[src/rtl/segreader.sv]
// segreader: samples seven active-low segment lines, waits for the pattern to settle,
// and reports the matching 3-bit digit code through a VALID/ACK handshake.
module segreader #(
  parameter int unsigned STABLE_CYCLES = 4
) (
  input  logic CLK,
  input  logic RST,
  input  logic SEGA,
  input  logic SEGB,
  input  logic SEGC,
  input  logic SEGD,
  input  logic SEGE,
  input  logic SEGF,
  input  logic SEGG,
  input  logic ACK,
  output logic A,
  output logic B,
  output logic C,
  output logic VALID,
  output logic ERR,
  output logic OVR
);

  typedef enum logic {
    SETTLE = 1'b0,
    LOCKED = 1'b1
  } state_e;

  localparam logic [7:0] RUN_MAX  = 8'(STABLE_CYCLES);
  localparam logic [7:0] RUN_LAST = 8'(STABLE_CYCLES - 1);

  logic [6:0] seg_pins;
  logic [6:0] s1_q;
  logic [6:0] s2_q;
  logic [1:0] fill_q;
  logic [7:0] run_q;
  logic [7:0] run_d;
  state_e     state_q;
  logic [6:0] last_q;
  logic       last_ok_q;
  logic [2:0] code_q;
  logic       err_q;
  logic       valid_q;
  logic       ovr_q;

  logic       s2_change;
  logic       accept;
  logic       report;
  logic [2:0] dec_code;
  logic       dec_err;

  assign seg_pins = {SEGA, SEGB, SEGC, SEGD, SEGE, SEGF, SEGG};

  // Until the synchronizer has been refilled after reset, S2 still holds the reset
  // value rather than a pin sample, so those loads count as changes.
  always_comb begin
    // NOTE: every signal written here gets a value before any branch, so no latch is inferred.
    s2_change = (s1_q != s2_q) || !fill_q[1];
    run_d     = run_q;
    if (s2_change) begin
      run_d = 8'd0;
    end else if (run_q != RUN_MAX) begin
      run_d = run_q + 8'd1;
    end
    accept = (state_q == SETTLE) && !s2_change && (run_q == RUN_LAST);
    report = accept && (!last_ok_q || (s2_q != last_q));
  end

  always_comb begin
    dec_err  = 1'b0;
    dec_code = 3'd0;
    unique case (s2_q)
      7'b1111111: dec_code = 3'd0;
      7'b1001111: dec_code = 3'd1;
      7'b0010010: dec_code = 3'd2;
      7'b0000110: dec_code = 3'd3;
      7'b1001100: dec_code = 3'd4;
      7'b0100100: dec_code = 3'd5;
      7'b0100000: dec_code = 3'd6;
      7'b0001111: dec_code = 3'd7;
      default:    dec_err  = 1'b1;
    endcase
  end

  always_ff @(posedge CLK) begin
    // NOTE: state registers use non-blocking assignments so every flop sees pre-edge values.
    if (RST) begin
      s1_q      <= '1;
      s2_q      <= '1;
      fill_q    <= '0;
      run_q     <= '0;
      state_q   <= SETTLE;
      last_q    <= '1;
      last_ok_q <= 1'b0;
      code_q    <= '0;
      err_q     <= 1'b0;
      valid_q   <= 1'b0;
      ovr_q     <= 1'b0;
    end else begin
      s1_q   <= seg_pins;
      s2_q   <= s1_q;
      fill_q <= {fill_q[0], 1'b1};
      run_q  <= run_d;

      unique case (state_q)
        SETTLE: if (accept)    state_q <= LOCKED;
        LOCKED: if (s2_change) state_q <= SETTLE;
      endcase

      // A fresh report wins over ACK; only an unacknowledged overwrite marks overrun.
      if (report) begin
        code_q    <= dec_code;
        err_q     <= dec_err;
        valid_q   <= 1'b1;
        last_q    <= s2_q;
        last_ok_q <= 1'b1;
        if (valid_q && !ACK) ovr_q <= 1'b1;
      end else if (valid_q && ACK) begin
        valid_q <= 1'b0;
      end
    end
  end

  assign {A, B, C} = code_q;
  assign VALID     = valid_q;
  assign ERR       = err_q;
  assign OVR       = ovr_q;

endmodule

[config.mk]
export PLATFORM = asap7
export DESIGN_NAME = segreader
export DESIGN_NICKNAME = d
export VERILOG_FILES = /design/src/rtl/segreader.sv
export SDC_FILE = /design/constraint.sdc
export NUM_CORES = 1
export LEC_CHECK = 0
export CAP_MARGIN = 10
export CORE_MARGIN = 1
export CORE_UTILIZATION = 40
export CORNER = BC
export DETAILED_ROUTE_END_ITERATION = 8
export DONT_BUFFER_PORTS = 1
export GPL_ROUTABILITY_DRIVEN = 0
export GPL_TIMING_DRIVEN = 0
export SLEW_MARGIN = 20
export SYNTH_ARGS = -nofsm -noshare
export SYNTH_HDL_FRONTEND = slang
export SYNTH_SLANG_ARGS = --single-unit
[constraint.sdc]
# times in ps, capacitances in fF
create_clock -name CLK -period 426 [get_ports CLK]
set_clock_uncertainty 5 [all_clocks]
set_input_delay 21.3 -clock CLK [delete_from_list [all_inputs] [get_ports CLK]]
set_output_delay 21.3 -clock CLK [all_outputs]
set_load 10 [all_outputs]
Word level (Yosys, flattened, before mapping) --
Index checks and enable logic that the tools add are counted.
Storage, ports and cells: register bits 39, bits in latches 0, memory bits (writable) 0, ROM bits 0, bits of input ports 10, output and inout bits 6, logic and storage cells 49, memories kept 0
Cells by class: add/sub/neg operators 1, $mul 0, divide/modulo/power cells 0, order comparisons 0, eq/ne operators 12, shift operators 0, mux-type cells 8, bitwise logic cells 1, reductions and logical operators 15
Operators with widths (number):
- $eq A7 B7 Y1 const B | 3
- $pmux W3 S7 | 1
- $eq A7 B6 Y1 const B | 2
- $ne A7 B7 Y1 | 2
- $add A8 B1 Y8 const B | 1
- $eq A8 B2 Y1 const B | 1
- $ne A8 B3 Y1 const B | 1
- $reduce_or A8 Y1 | 1
- $eq A7 B3 Y1 const B | 1
- $eq A7 B4 Y1 const B | 1
- $eq A7 B5 Y1 const B | 1
- $mux W1 | 6
- $logic_and A1 B1 Y1 | 5
- $logic_not A1 Y1 | 4
- $logic_or A1 B1 Y1 | 2
- $pmux W1 S2 | 1
- $reduce_and A2 Y1 | 1
- $reduce_bool A2 Y1 | 1
- $reduce_or A2 Y1 | 1
- $not A1 Y1 | 1

Longest topological paths before layout --
Gate-level depths: netlist (run 1).
depth after elaboration 7, depth in mapped cells 7, gate-level depth less buffers 5

Least setup slack after synthesis (run 1) --
OpenSTA, ideal clock, no wires.
kind register to register, from register s2_q[6], to register code_q[2], library setup time 10.1 ps, data arrival time 178.1 ps, slack 232.9 ps, cell stages (with the launch flop) 8, path buffers 2, clock period less this slack 193.1 ps, path through DFFHQNx1 BUFx3 XNOR2x2 AND4x1 AOI21x1 BUFx3 AO21x1 OA211x2
Between the ends: cells in the longest elaborated chain, start to end 6
RTL lines:
- start, declared | line 34 | logic [6:0] s2_q;
- start signal, assigned | line 101 | s2_q <= s1_q;
- $ne A7 B7 Y1 | line 58 | s2_change = (s1_q != s2_q) || !fill_q[1];
- $logic_or A1 B1 Y1 | line 58
- $logic_not A1 Y1 | line 65 | accept = (state_q == SETTLE) && !s2_change && (run_q == RUN_LAST);
- $logic_and A1 B1 Y1 (2 in series) | line 65
- $logic_and A1 B1 Y1 | line 66 | report = accept && (!last_ok_q || (s2_q != last_q));
- end signal, assigned | line 112 | code_q <= dec_code;
- end, declared | line 41 | logic [2:0] code_q;
Parallel ways exist; a longest one is shown, timed or not. A chain may end at the register's enable or synchronous reset.

Worst setup path in the final report (run 1) --
from register s2_q[5], to register err_q (netlist: ERR)
Between the ends: cells in the longest elaborated chain, start to end 6
RTL lines:
- $ne A7 B7 Y1 | line 58
- $logic_or A1 B1 Y1 | line 58
- $logic_not A1 Y1 | line 65
- $logic_and A1 B1 Y1 (2 in series) | line 65
- $logic_and A1 B1 Y1 | line 66
- end signal, assigned | line 113 | err_q <= dec_err;
- end, declared | line 42 | logic err_q;
Parallel ways exist; a longest one is shown, timed or not.

==> results by group, run 1 <==
STA
  – Final min period: ~200 ps
  – Worst-margin pin slew: roughly 70 ps
  – RSZ-0062 raised after global routing: no
  – Slew HR: 77.68%
  – Final setup viols: 0
  – Fin. max-slew vios: 0
  – Hold Fails Final Rpt: 0
  – Peak Freq: roughly 5000 MHz
  – WHS: between 2 and 3 ps
  – Setup TNS: 0 ps
  – Fin crit share: between 40% and 50%

Logic synthesis
  – Post-synthesis compound-gate area fraction: 10.11%
  – Syn Inst Count: about 190
  – Synth Warn #: 1
  – Simple-Gate Fraction of Synth Area: 28.38%
  – Mapped Area: around 27 um^2
  – Syn Nets: slightly below 200
  – XOR/XNOR share of the synthesized area: approximately 11%
  – Post-synthesis adder-cell area fraction: 0%
  – Register bit count reported by yosys: 39
  – Avg Cell Area, Syn: between 0.1 and 0.15 um^2
  – Post-synth cell types: 32
  – Combinational family with the most area after synthesis: simple AND/OR/NAND/NOR gates
  – Sequential area share after synthesis: between 40% and 50%

Critical path
  – R2r setup slk: approximately 220 ps
  – R2r endpoint: ERR$_SDFFE_PP0P_
  – Reg2reg start: s2_q[5]$_SDFF_PP1_
  – Setup Crit Path Kind: reg2reg
  – Worst setup SP type: flip-flop
  – Setup crit end: ERR$_SDFFE_PP0P_
  – CP Capture Type: flip-flop
  – Worst endpoint data arrival time: ~230 ps
  – Reg2reg path depth: 7
  – Crit path from: s2_q[5]$_SDFF_PP1_
  – CP Max Fanout: 10
  – Req. time, crit path: 451 ps

Die
  – Die height: about 10 um
  – Die width: just over 10 um
  – Initial Utilization: around two fifths
  – # rows: 30
  – # IOs: 16
  – Core ar.: about 66 um^2
  – Die area: around 100 um^2

Flow run
  – Max-cap violation count: 0

Pwr
  – Peak supply drop: around 1.9 mV
  – Lkg Pwr: ~20 nW
  – Power per cell area: just under 8000 nW/um^2

Placed design
  – Detail Placement HPWL: ~300 um
  – IO buf count: 0

Detailed routing
  – Vias: ~1.7k
  – DR iter-0 viols: 15
  – WL final: roughly 420 um
  – Antenna Nets Post-Route: 0
  – DRT M2 WL: 178 um
  – DRC Markers: 0
  – M4 wire len: around 32 um
  – WL/cell: roughly 1.5 um
  – WL M3: roughly 200 um
  – DR vias/cell: approximately 5.9
  – DRT Pass-1 Iters: 3

Clock network
  – Clk pin slew, worst setup/hold paths: between 20 and 30 ps
  – Total CTS buffers: 5
  – TritonCTS clock tree: built
  – Clk root buf: BUFx2
  – Post-CTS Setup Inserts: 0
  – H-Tree Depth: 2
  – Clock sinks: 39
  – Clock Tree Buf Depth: 2
  – Clock Latency Late Sink: 40 ps

Run status
  – Status: completed

GRT
  – Overall routing resource usage: under 10%
  – Vias in the first global route: ~1.6k
  – Pin count of the biggest net entering global routing: 14
  – Global route overflow: 0
  – Global-route wire length before repair: between 700 and 800 um

Hold path
  – Min-delay worst type: in2reg
  – Hold depth: 3

Final layout
  – P&R area growth vs syn: 15.55%
  – # diodes: 0
  – Nets: between 200 and 250
  – Share of layout cells above drive strength 1: between 40 and 50%
## worst min-delay path by stage
stage	startpoint	endpoint	slack (ps)
floorplan	SEGG	s1_q[0]$_SDFF_PP1_	21
detailed placement	SEGG	s1_q[0]$_SDFF_PP1_	21
finish	RST	ERR$_SDFFE_PP0P_	3
CTS	RST	ERR$_SDFFE_PP0P_	2
global route	RST	ERR$_SDFFE_PP0P_	2
global placement	SEGC	s1_q[4]$_SDFF_PP1_	21
## worst max-delay path: stages (launching register included)
cell,delay (ps)
DFFHQNx1,43
BUFx6f,18
XNOR2x1,17
AND4x1,25
AND4x2,38
NAND2x2,14
BUFx6f,21
OAI21x1,11
## state kept, by name, summed over array words and instances, names as in the netlist
name and cells:
s2_q 7, last_ok_q 1, run_q 8, VALID 1
OVR 1, state_q 1, code_q 3, fill_q 2
s1_q 7, last_q 7, ERR 1
## metrics by stage
| step | power (mW) | setup slack, ps | util [%] | cell area [um^2] | std cells |
|---|---|---|---|---|---|
| after global placement | 0.1674 | 223.3 | 43.25 | 28.56 | 249 |
| final | 0.2422 | 221.1 | 46.91 | 30.98 | 281 |
| after global routing | 0.2484 | 214.1 | 46.91 | 30.98 | 281 |
| after detailed placement | 0.1677 | 222.7 | 43.25 | 28.56 | 249 |
| after floorplan | 0.1657 | 232.9 | - | 26.81 | 189 |
| after CTS | 0.2432 | 221.4 | 46.91 | 30.98 | 281 |
## cell usage in the layout, fill, tap and decap left out, types with 2 or more instances in the layout
| master | netlist | layout |
|---|---|---|
| AO21x1 | 3 | 3 |
| XOR2x2 | 6 | 6 |
| OA21x2 | 2 | 2 |
| XNOR2x2 | 9 | 9 |
| NAND2x1 | 13 | 13 |
| AOI21x1 | 11 | 11 |
| OR2x2 | 12 | 12 |
| AND2x2 | 13 | 13 |
| BUFx6f | 5 | 5 |
| BUFx3 | 3 | 3 |
| AND5x1 | 4 | 4 |
| AND4x1 | 13 | 13 |
| AO221x1 | 2 | 2 |
| DFFHQNx1 | 39 | 39 |
| INVx1 | 15 | 15 |
| NOR2x1 | 4 | 4 |
| OA211x2 | 2 | 2 |
| OR4x1 | 3 | 3 |
| AND3x1 | 8 | 8 |
| OR3x1 | 4 | 4 |
| BUFx4f | 1 | 2 |
| XNOR2x1 | 3 | 3 |
| BUFx2 | 5 | 34 |
## cells in the mapped netlist, drive strengths merged
cell type / n / area (um^2)
AND2: 13 / 1.137
AND3: 9 / 0.9040
AND4: 14 / 1.443
AND5: 4 / 0.4666
AO21: 3 / 0.2624
AO221: 2 / 0.2916
AOI21: 11 / 1.283
AOI211: 1 / 0.1750
BUF: 14 / 1.473
DFFHQN: 39 / 11.37
INV: 16 / 0.7144
NAND2: 14 / 1.283
NAND3: 1 / 0.1604
NOR2: 4 / 0.3499
NOR3: 1 / 0.1604
OA21: 2 / 0.2041
OA211: 2 / 0.2333
OAI21: 1 / 0.1166
OAI22: 1 / 0.1458
OR2: 12 / 1.050
OR3: 4 / 0.3499
OR4: 3 / 0.3062
XNOR2: 12 / 1.968
XOR2: 6 / 0.9623
## logic make-up after synthesis
logic type	count (synthesis)
DFF	39
AOI/OAI and AO/OA	23
xor gates and xnor gates	18
and+or+nand+nor	79
buffers and inverters	30
## per-layer routing
metal / global-route usage [%] / share of wire, %
M7: 0 / 0
M5: 1.931 / 2.9
M6: 0 / 0
M2: 12.05 / 42
M3: 10.28 / 47
M4: 2.379 / 7.6
## power by group
group          total [mW]  switching [mW]  internal, mW
Clock              0.0753          0.0500        0.0253
Sequential          0.141         0.00194         0.139
Combinational      0.0262          0.0114        0.0147
## area by class of cell
class                           count  area (um^2)
Buffer                             14        1.473
Clock buffer                        6       0.4811
Clock inverter                      2       0.1895
Fill cell                         314        35.06
Inverter                           16       0.7144
Multi-Input combinational cell    120        13.25
Sequential cell                    39        11.37
Tap cell                           60        1.750
Timing Repair Buffer               24        1.750
## timing repair
action | CTS | global route
hold buffers | 24 | 0
gates resized for setup | 0 | 0
endpoints found under the hold margin | 9 | 0
(Power assumes the default switching activity.)
==> run 2: changes to the inputs <==
==> constraint.sdc (replaced) <==
# times in ps, capacitances in fF
create_clock -name CLK -period 170 [get_ports CLK]
set_clock_uncertainty 5 [all_clocks]
set_input_delay 8.5 -clock CLK [delete_from_list [all_inputs] [get_ports CLK]]
set_output_delay 8.5 -clock CLK [all_outputs]
set_load 10 [all_outputs]
==> run 2 against run 1 <==
Compared with the run above: the run now ends with negative setup slack unresolved; utilization grew 3.7 points; global-route usage grew 0.43 points; sequential power grew to 2.5 times the previous value; critical path type unchanged; worst setup slack lost 250 ps; register-to-register slack lost 250 ps; wire length grew 6.9%; clock power grew to 3.7 times the previous value; clock-buffer cell count grew 2; die area is the same; fmax grew 4.5%; combinational power grew to 2.8 times the previous value; largest power group unchanged.
==> results by group, run 2 (synthesis results as in run 1) <==
Die
  – # rows: 30 (unchanged)
  – Die width: 10.19 um (unchanged)
  – Die height: 10.19 um (unchanged)
  – # IOs: 16 (unchanged)
  – Core ar.: 66.05 um^2 (unchanged)
  – Initial Utilization: 40.60% (unchanged)
  – Die area: 103.8 um^2 (unchanged)

Final layout
  – Top reg by flops: run_q (unchanged)
  – Commonest non-fill, non-tap cells in the layout: BUFx2 (45), DFFHQNx1 (38), INVx1 (15), AND4x1 (13), NAND2x1 (13) (was DFFHQNx1 (39), BUFx2 (34), INVx1 (15))
  – Max reg flops: 8 (unchanged)
  – # diodes: 0 (unchanged)
  – Share of layout cells above drive strength 1: 47.72% (was 42.53%)
  – Most common cell after layout, fill and taps aside: BUFx2 (was DFFHQNx1)
  – P&R area growth vs syn: 24.63% (was 15.55%)
  – Design Area, Final: 33.42 um^2 (was 30.98 um^2)
  – Nets: 250 (was 230)

Critical path
  – Worst setup SP type: flip-flop (unchanged)
  – CP Capture Type: flip-flop (unchanged)
  – Setup Crit Path Kind: reg2reg (unchanged)
  – WP buf/inv: 2 (unchanged)
  – Worst endpoint data arrival time: 223 ps (was 230 ps)
  – Delay-heaviest family, CP: compound AO/OA/AOI/OAI gates (was simple AND/OR/NAND/NOR gates)
  – CP Max Fanout: 7 (was 10)
  – Critical path's largest stage delay: 42 ps (was 43 ps)
  – Slowest CP cell: DFFHQNx1 (unchanged)
  – CP cell instances: BUFx6f, XNOR2x2, OA21x2, AND4x2, BUFx3, AO21x1, OA211x2 (was BUFx6f, XNOR2x1, AND4x1, AND4x2, NAND2x2, BUFx6f, OAI21x1)
  – Req. time, crit path: 197 ps (was 451 ps)

Detailed routing
  – WL/cell: 1.492 um (was 1.495 um)
  – WL M3: 235 um (was 196 um)
  – DRT M2 WL: 180 um (was 178 um)
  – Top Layer Used: M5 (unchanged)
  – Antenna Nets Post-Route: 0 (unchanged)
  – WL final: 449 um (was 420 um)
  – DR iter-0 viols: 19 (was 15)
  – DRT Pass-1 Iters: 4 (was 3)
  – DR vias/cell: 5.791 (was 5.932)
  – M4 wire len: 19 um (was 32 um)
  – Vias: 1743 (was 1667)
  – DRC Markers: 0 (unchanged)

Run status
  – Failing checks: negative setup slack
  – Status: finished with violations (was completed)

Clock network
  – Clock sinks: 39 (unchanged)
  – Clk root buf: BUFx2 (unchanged)
  – TritonCTS clock tree: built (unchanged)
  – Clk pin slew, worst setup/hold paths: 29 ps (about the same)
  – H-Tree Depth: 2 (unchanged)
  – Clock Tree Buf Depth: 2 (unchanged)
  – Clock Latency Late Sink: 40 ps (about the same)
  – Total CTS buffers: 5 (unchanged)

GRT
  – Pin count of the biggest net entering global routing: 13 (was 14)
  – Overall routing resource usage: 5.862% (was 5.437%)
  – Global route overflow: 0 (unchanged)
  – Vias in the first global route: 1691 (was 1649)
  – Global-route wire length before repair: 753 um (was 710 um)

Placed design
  – Detail Placement HPWL: 304.1 um (was 307.5 um)
  – Placed Area: 28.64 um^2 (was 28.56 um^2)
  – IO buf count: 0 (unchanged)

STA
  – Final min period: 196.0 ps (was 204.9 ps)
  – Fin crit share: 115.3% (was 48.10%)
  – WHS: 4.123 ps (was 2.878 ps)
  – PnR worst setup slack: -26.03 ps (was 221.1 ps)
  – Final setup viols: 23 (was 0)
  – Worst-margin pin slew: 70.67 ps (was 71.44 ps)
  – Peak Freq: 5101 MHz (was 4880 MHz)
  – RSZ-0062 raised after global routing: yes (was no)
  – Hold Fails Final Rpt: 0 (unchanged)
  – Fin. max-slew vios: 0 (unchanged)
  – Slew HR: 77.92% (was 77.68%)

Pwr
  – Lkg Pwr: 23.38 nW (was 20.48 nW)
  – Power per cell area: 21200 nW/um^2 (was 7818 nW/um^2)
  – Peak supply drop: 5.327 mV (was 1.864 mV)

Flow run
  – Max-cap violation count: 0 (unchanged)

Hold path
  – Min-delay worst type: in2reg (unchanged)
[run 2: cell count changes in the layout (fill, tap and decap cells not counted), sizes merged]
cell | before | now
BUF | 44 | 66
INV | 18 | 16
[run 2: per-stage QoR]
stage	setup WS [ps]	setup TNS, ps	utilization (%)	cells	power, mW
6_report	-26.03	-436.5	50.60	301	0.7084
5_1_grt	-30.32	-547.1	50.60	301	0.7255
4_1_cts	-25.52	-451.5	50.60	301	0.7115
3_5_place_dp	-32.94	-646.9	43.36	249	0.4202
3_3_place_gp	-33.27	-653.1	43.36	249	0.4196
2_1_floorplan	-22.19	-404.0	-	189	0.4155
[run 2: layout make-up]
type                       instances  area (um^2)
clock buffer                       8        1.108
buffer                            14        1.618
timing repair buffer              44        3.470
inverter                          16       0.7144
sequential                        39        11.39
multi-input combinational        120        13.37
fill                             317        32.63
tap                               60        1.750
[run 2: final timing paths]
kind	from	to	slack, ps	depth (start not counted)
setup / recovery	s2_q[4]$_SDFF_PP1_	code_q[2]$_SDFFE_PP0P_	-26	7
hold reg to reg	s1_q[1]$_SDFF_PP1_	s2_q[1]$_SDFF_PP1_	30	1
setup reg to reg	s2_q[4]$_SDFF_PP1_	code_q[2]$_SDFFE_PP0P_	-26	7
hold / removal	ACK	VALID$_SDFFE_PP0P_	4	5
[run 2: timing repair]
item	in CTS	in global routing
setup endpoints to repair	23	23
pin swaps	10	4
resized for setup	8	0
hold buffers	34	0
setup buffers	9	0
gates cloned	1	0
hold endpoints to repair	11	0
[run 2: worst min-delay path, cell delays in order]
cell and delay, ps:
BUFx2 10, BUFx2 12, BUFx2 12, OR2x2 13, AOI21x1 6
[run 2: per-layer routing]
metal | vias to the layer above | GRT usage (%)
M7 | - | 0
M2 | 951 | 12.16
M5 | 0 | 1.721
M6 | 0 | 0
M3 | 50 | 12.48
M4 | 16 | 2.016
M1 | 726 | -
[run 2: where the power goes]
group	total [mW]	internal (mW)	switching, mW
combinational	0.0742	0.0436	0.0305
sequential	0.353	0.348	0.00483
clock	0.282	0.165	0.117
==> run 3: changes to the inputs <==
==> constraint.sdc (replaced) <==
# times in ps, capacitances in fF
create_clock -name CLK -period 200 [get_ports CLK]
set_clock_uncertainty 5 [all_clocks]
set_input_delay 10 -clock CLK [delete_from_list [all_inputs] [get_ports CLK]]
set_output_delay 10 -clock CLK [all_outputs]
set_load 10 [all_outputs]
==> run 3 against run 2 <==
Compared with the run above: the flow now finishes without violations; sequential cell count did not move; global-route usage fell by 0.11 points; power fell by 26%; largest power group unchanged; highest routed layer unchanged.
==> results by group, run 3 (synthesis results as in run 1) <==
Placed design
  – IO buf count: 0 (unchanged)
  – Detail Placement HPWL: 307.5 um (was 304.1 um)
  – Pre-CTS setup slack: -3.303 ps (was -32.94 ps)

Final layout
  – Top reg by flops: run_q (unchanged)
  – P&R area growth vs syn: 20.77% (was 24.63%)
  – Commonest non-fill, non-tap cells in the layout: BUFx2 (44), DFFHQNx1 (39), INVx1 (15) (was BUFx2 (45), DFFHQNx1 (38), INVx1 (15), AND4x1 (13), NAND2x1 (13))
  – Most common cell after layout, fill and taps aside: BUFx2 (unchanged)
  – Max reg flops: 8 (unchanged)
  – Final core area utilization: 49.03% (was 50.60%)
  – # diodes: 0 (unchanged)
  – # fillers: 325 (was 317)
  – Nets: 246 (was 250)
  – Share of layout cells above drive strength 1: 46.41% (was 47.72%)

Pwr
  – P_sw: 137.1 uW (was 152.0 uW)
  – Switch share: 26.21% (was 21.46%)
  – Lkg Pwr: 21.76 nW (was 23.38 nW)
  – Sequential Power Share: 57.3% (was 49.8%)
  – Clk network pwr share: 30.7% (was 39.8%)
  – Combinational share of power: 12.0% (was 10.5%)
  – Peak supply drop: 3.841 mV (was 5.327 mV)
  – Power per cell area: 16150 nW/um^2 (was 21200 nW/um^2)
  – Pint: 385.9 uW (was 556.3 uW)

STA
  – PnR worst setup slack: 1.810 ps (was -26.03 ps)
  – Final setup viols: 0 (was 23)
  – Hold Fails Final Rpt: 0 (unchanged)
  – Worst-margin pin slew: 72.10 ps (was 70.67 ps)
  – Peak Freq: 5046 MHz (was 5101 MHz)
  – Slew HR: 77.47% (was 77.92%)
  – Final min period: 198.2 ps (was 196.0 ps)
  – Fin crit share: 99.09% (was 115.3%)
  – RSZ-0062 raised after global routing: yes (unchanged)
  – Fin. max-slew vios: 0 (unchanged)

GRT
  – Vias in the first global route: 1726 (was 1691)
  – Pin count of the biggest net entering global routing: 14 (was 13)
  – Overall routing resource usage: 5.756% (was 5.862%)
  – Global-route wire length before repair: 744 um (was 753 um)
  – Global route overflow: 0 (unchanged)

Critical path
  – CP cell instances: BUFx6f, XNOR2x1, AND4x1, AND4x2, BUFx3, AO21x1, OA211x2 (was BUFx6f, XNOR2x2, OA21x2, AND4x2, BUFx3, AO21x1, OA211x2)
  – Delay-heaviest family, CP: simple AND/OR/NAND/NOR gates (was compound AO/OA/AOI/OAI gates)
  – Setup Crit Path Kind: reg2reg (unchanged)
  – CP Max Fanout: 6 (was 7)
  – Req. time, crit path: 227 ps (was 197 ps)
  – Worst setup SP type: flip-flop (unchanged)
  – Slowest CP cell: DFFHQNx1 (unchanged)
  – CP Capture Type: flip-flop (unchanged)
  – R2r setup slk: 2 ps (was -26 ps)
  – Reg2reg path depth: 7 (unchanged)
  – Worst endpoint data arrival time: 226 ps (was 223 ps)
  – Reg2reg start: s2_q[2]$_SDFF_PP1_ (was s2_q[4]$_SDFF_PP1_)
  – Critical path's largest stage delay: 42 ps (about the same)
  – R2r endpoint: code_q[2]$_SDFFE_PP0P_ (unchanged)
  – WP buf/inv: 2 (unchanged)

Clock network
  – TritonCTS clock tree: built (unchanged)
  – Clock Tree Buf Depth: 2 (unchanged)
  – Clock sinks: 39 (unchanged)
  – H-Tree Depth: 2 (unchanged)
  – Clock Latency Late Sink: 40 ps (about the same)
  – Clk root buf: BUFx2 (unchanged)
  – Total CTS buffers: 5 (unchanged)
  – Clk pin slew, worst setup/hold paths: 29 ps (about the same)

Detailed routing
  – WL/cell: 1.545 um (was 1.492 um)
  – WL final: 459 um (was 449 um)
  – DR iter-0 viols: 31 (was 19)
  – Antenna Nets Post-Route: 0 (unchanged)
  – DRT Pass-1 Iters: 4 (unchanged)
  – DR vias/cell: 5.956 (was 5.791)
  – DRC Markers: 0 (unchanged)
  – Vias: 1769 (was 1743)

Hold path
  – Min-delay worst type: in2reg (unchanged)
  – Hold Startpoint: RST (was ACK)
  – Worst Hold Endpoint: ERR$_SDFFE_PP0P_ (was VALID$_SDFFE_PP0P_)
  – Hold depth: 4 (was 5)

Die
  – # rows: 30 (unchanged)
  – Core ar.: 66.05 um^2 (unchanged)
  – # IOs: 16 (unchanged)
  – Die height: 10.19 um (unchanged)
  – Initial Utilization: 40.60% (unchanged)
  – Die width: 10.19 um (unchanged)
  – Die area: 103.8 um^2 (unchanged)

Flow run
  – Max-cap violation count: 0 (unchanged)

Run status
  – Status: completed (was finished with violations)
-- run 3: cell count changes in the layout (fill, tap and decap cells not counted), sizes merged --
cell and change:
INV +2, BUF -6
-- run 3: what timing repair did --
action	in CTS	in global routing
setup buffers	3	2
hold buffers	34	0
hold endpoints to repair	10	0
cloned	0	1
pin swaps	1	3
endpoints found under the setup margin	15	14
gates resized for setup	2	2
-- run 3: per-stage QoR --
| stage | cells | instance area (um^2) | hold WS, ps | setup TNS (ps) | power (mW) |
|---|---|---|---|---|---|
| 2_1_floorplan | 189 | 26.81 | 9.551 | 0 | 0.3530 |
| 3_3_place_gp | 249 | 28.56 | 9.681 | -23.87 | 0.3565 |
| 3_5_place_dp | 249 | 28.56 | 9.716 | -30.06 | 0.3572 |
| 4_1_cts | 294 | 32.06 | 2.134 | 0 | 0.5235 |
| 5_1_grt | 297 | 32.38 | 2.314 | -13.53 | 0.5363 |
| 6_report | 297 | 32.38 | 3.213 | 0 | 0.5230 |
-- run 3: power by group through the flow --
stage | sequential, mW | clock [mW] | combinational (mW)
after floorplan | 0.311 | 0 | 0.0419
after detailed placement | 0.311 | 0 | 0.0458
after global placement | 0.311 | 0 | 0.0452
after CTS | 0.300 | 0.162 | 0.0611
after global routing | 0.300 | 0.171 | 0.0648
final | 0.300 | 0.160 | 0.0627
-- run 3: worst register-to-register path: stages, from the launching register on --
cell and delay, ps:
DFFHQNx1 42, BUFx6f 16, XNOR2x1 16, AND4x1 24, AND4x2 36, BUFx3 19
AO21x1 12, OA211x2 19
-- run 3: how the worst max path moves through the flow --
stage	endpoint	cells after the start	startpoint	slack [ps]
6_report	code_q[2]$_SDFFE_PP0P_	7	s2_q[2]$_SDFF_PP1_	2
5_1_grt	code_q[2]$_SDFFE_PP0P_	7	s2_q[2]$_SDFF_PP1_	-3
4_1_cts	ERR$_SDFFE_PP0P_	7	s2_q[2]$_SDFF_PP1_	1
3_5_place_dp	last_q[3]$_SDFFE_PP1P_	7	s2_q[5]$_SDFF_PP1_	-3
3_3_place_gp	last_q[3]$_SDFFE_PP1P_	7	s2_q[5]$_SDFF_PP1_	-3
2_1_floorplan	code_q[2]$_SDFFE_PP0P_	7	s2_q[6]$_SDFF_PP1_	7
-- run 3: area by class of cell --
class	instances	area, um^2	share of cell area (%)
tap	60	1.750	5.403
clock inverter	2	0.1895	0.5853
clock buffer	6	0.4811	1.486
inverter	16	0.7144	2.206
sequential	39	11.37	35.12
timing repair buffer	40	3.003	9.275
multi-input combinational	120	13.25	40.93
buffer	14	1.618	4.998
-- run 3: routing by layer --
metal | GRT usage (%) | up-vias | wire length (um)
M6 | 0 | 0 | 0
M7 | 0 | - | 0
M4 | 2.258 | 15 | 35
M2 | 12.52 | 962 | 188
M1 | - | 719 | -
M5 | 2.309 | 0 | 17
M3 | 11.08 | 73 | 218
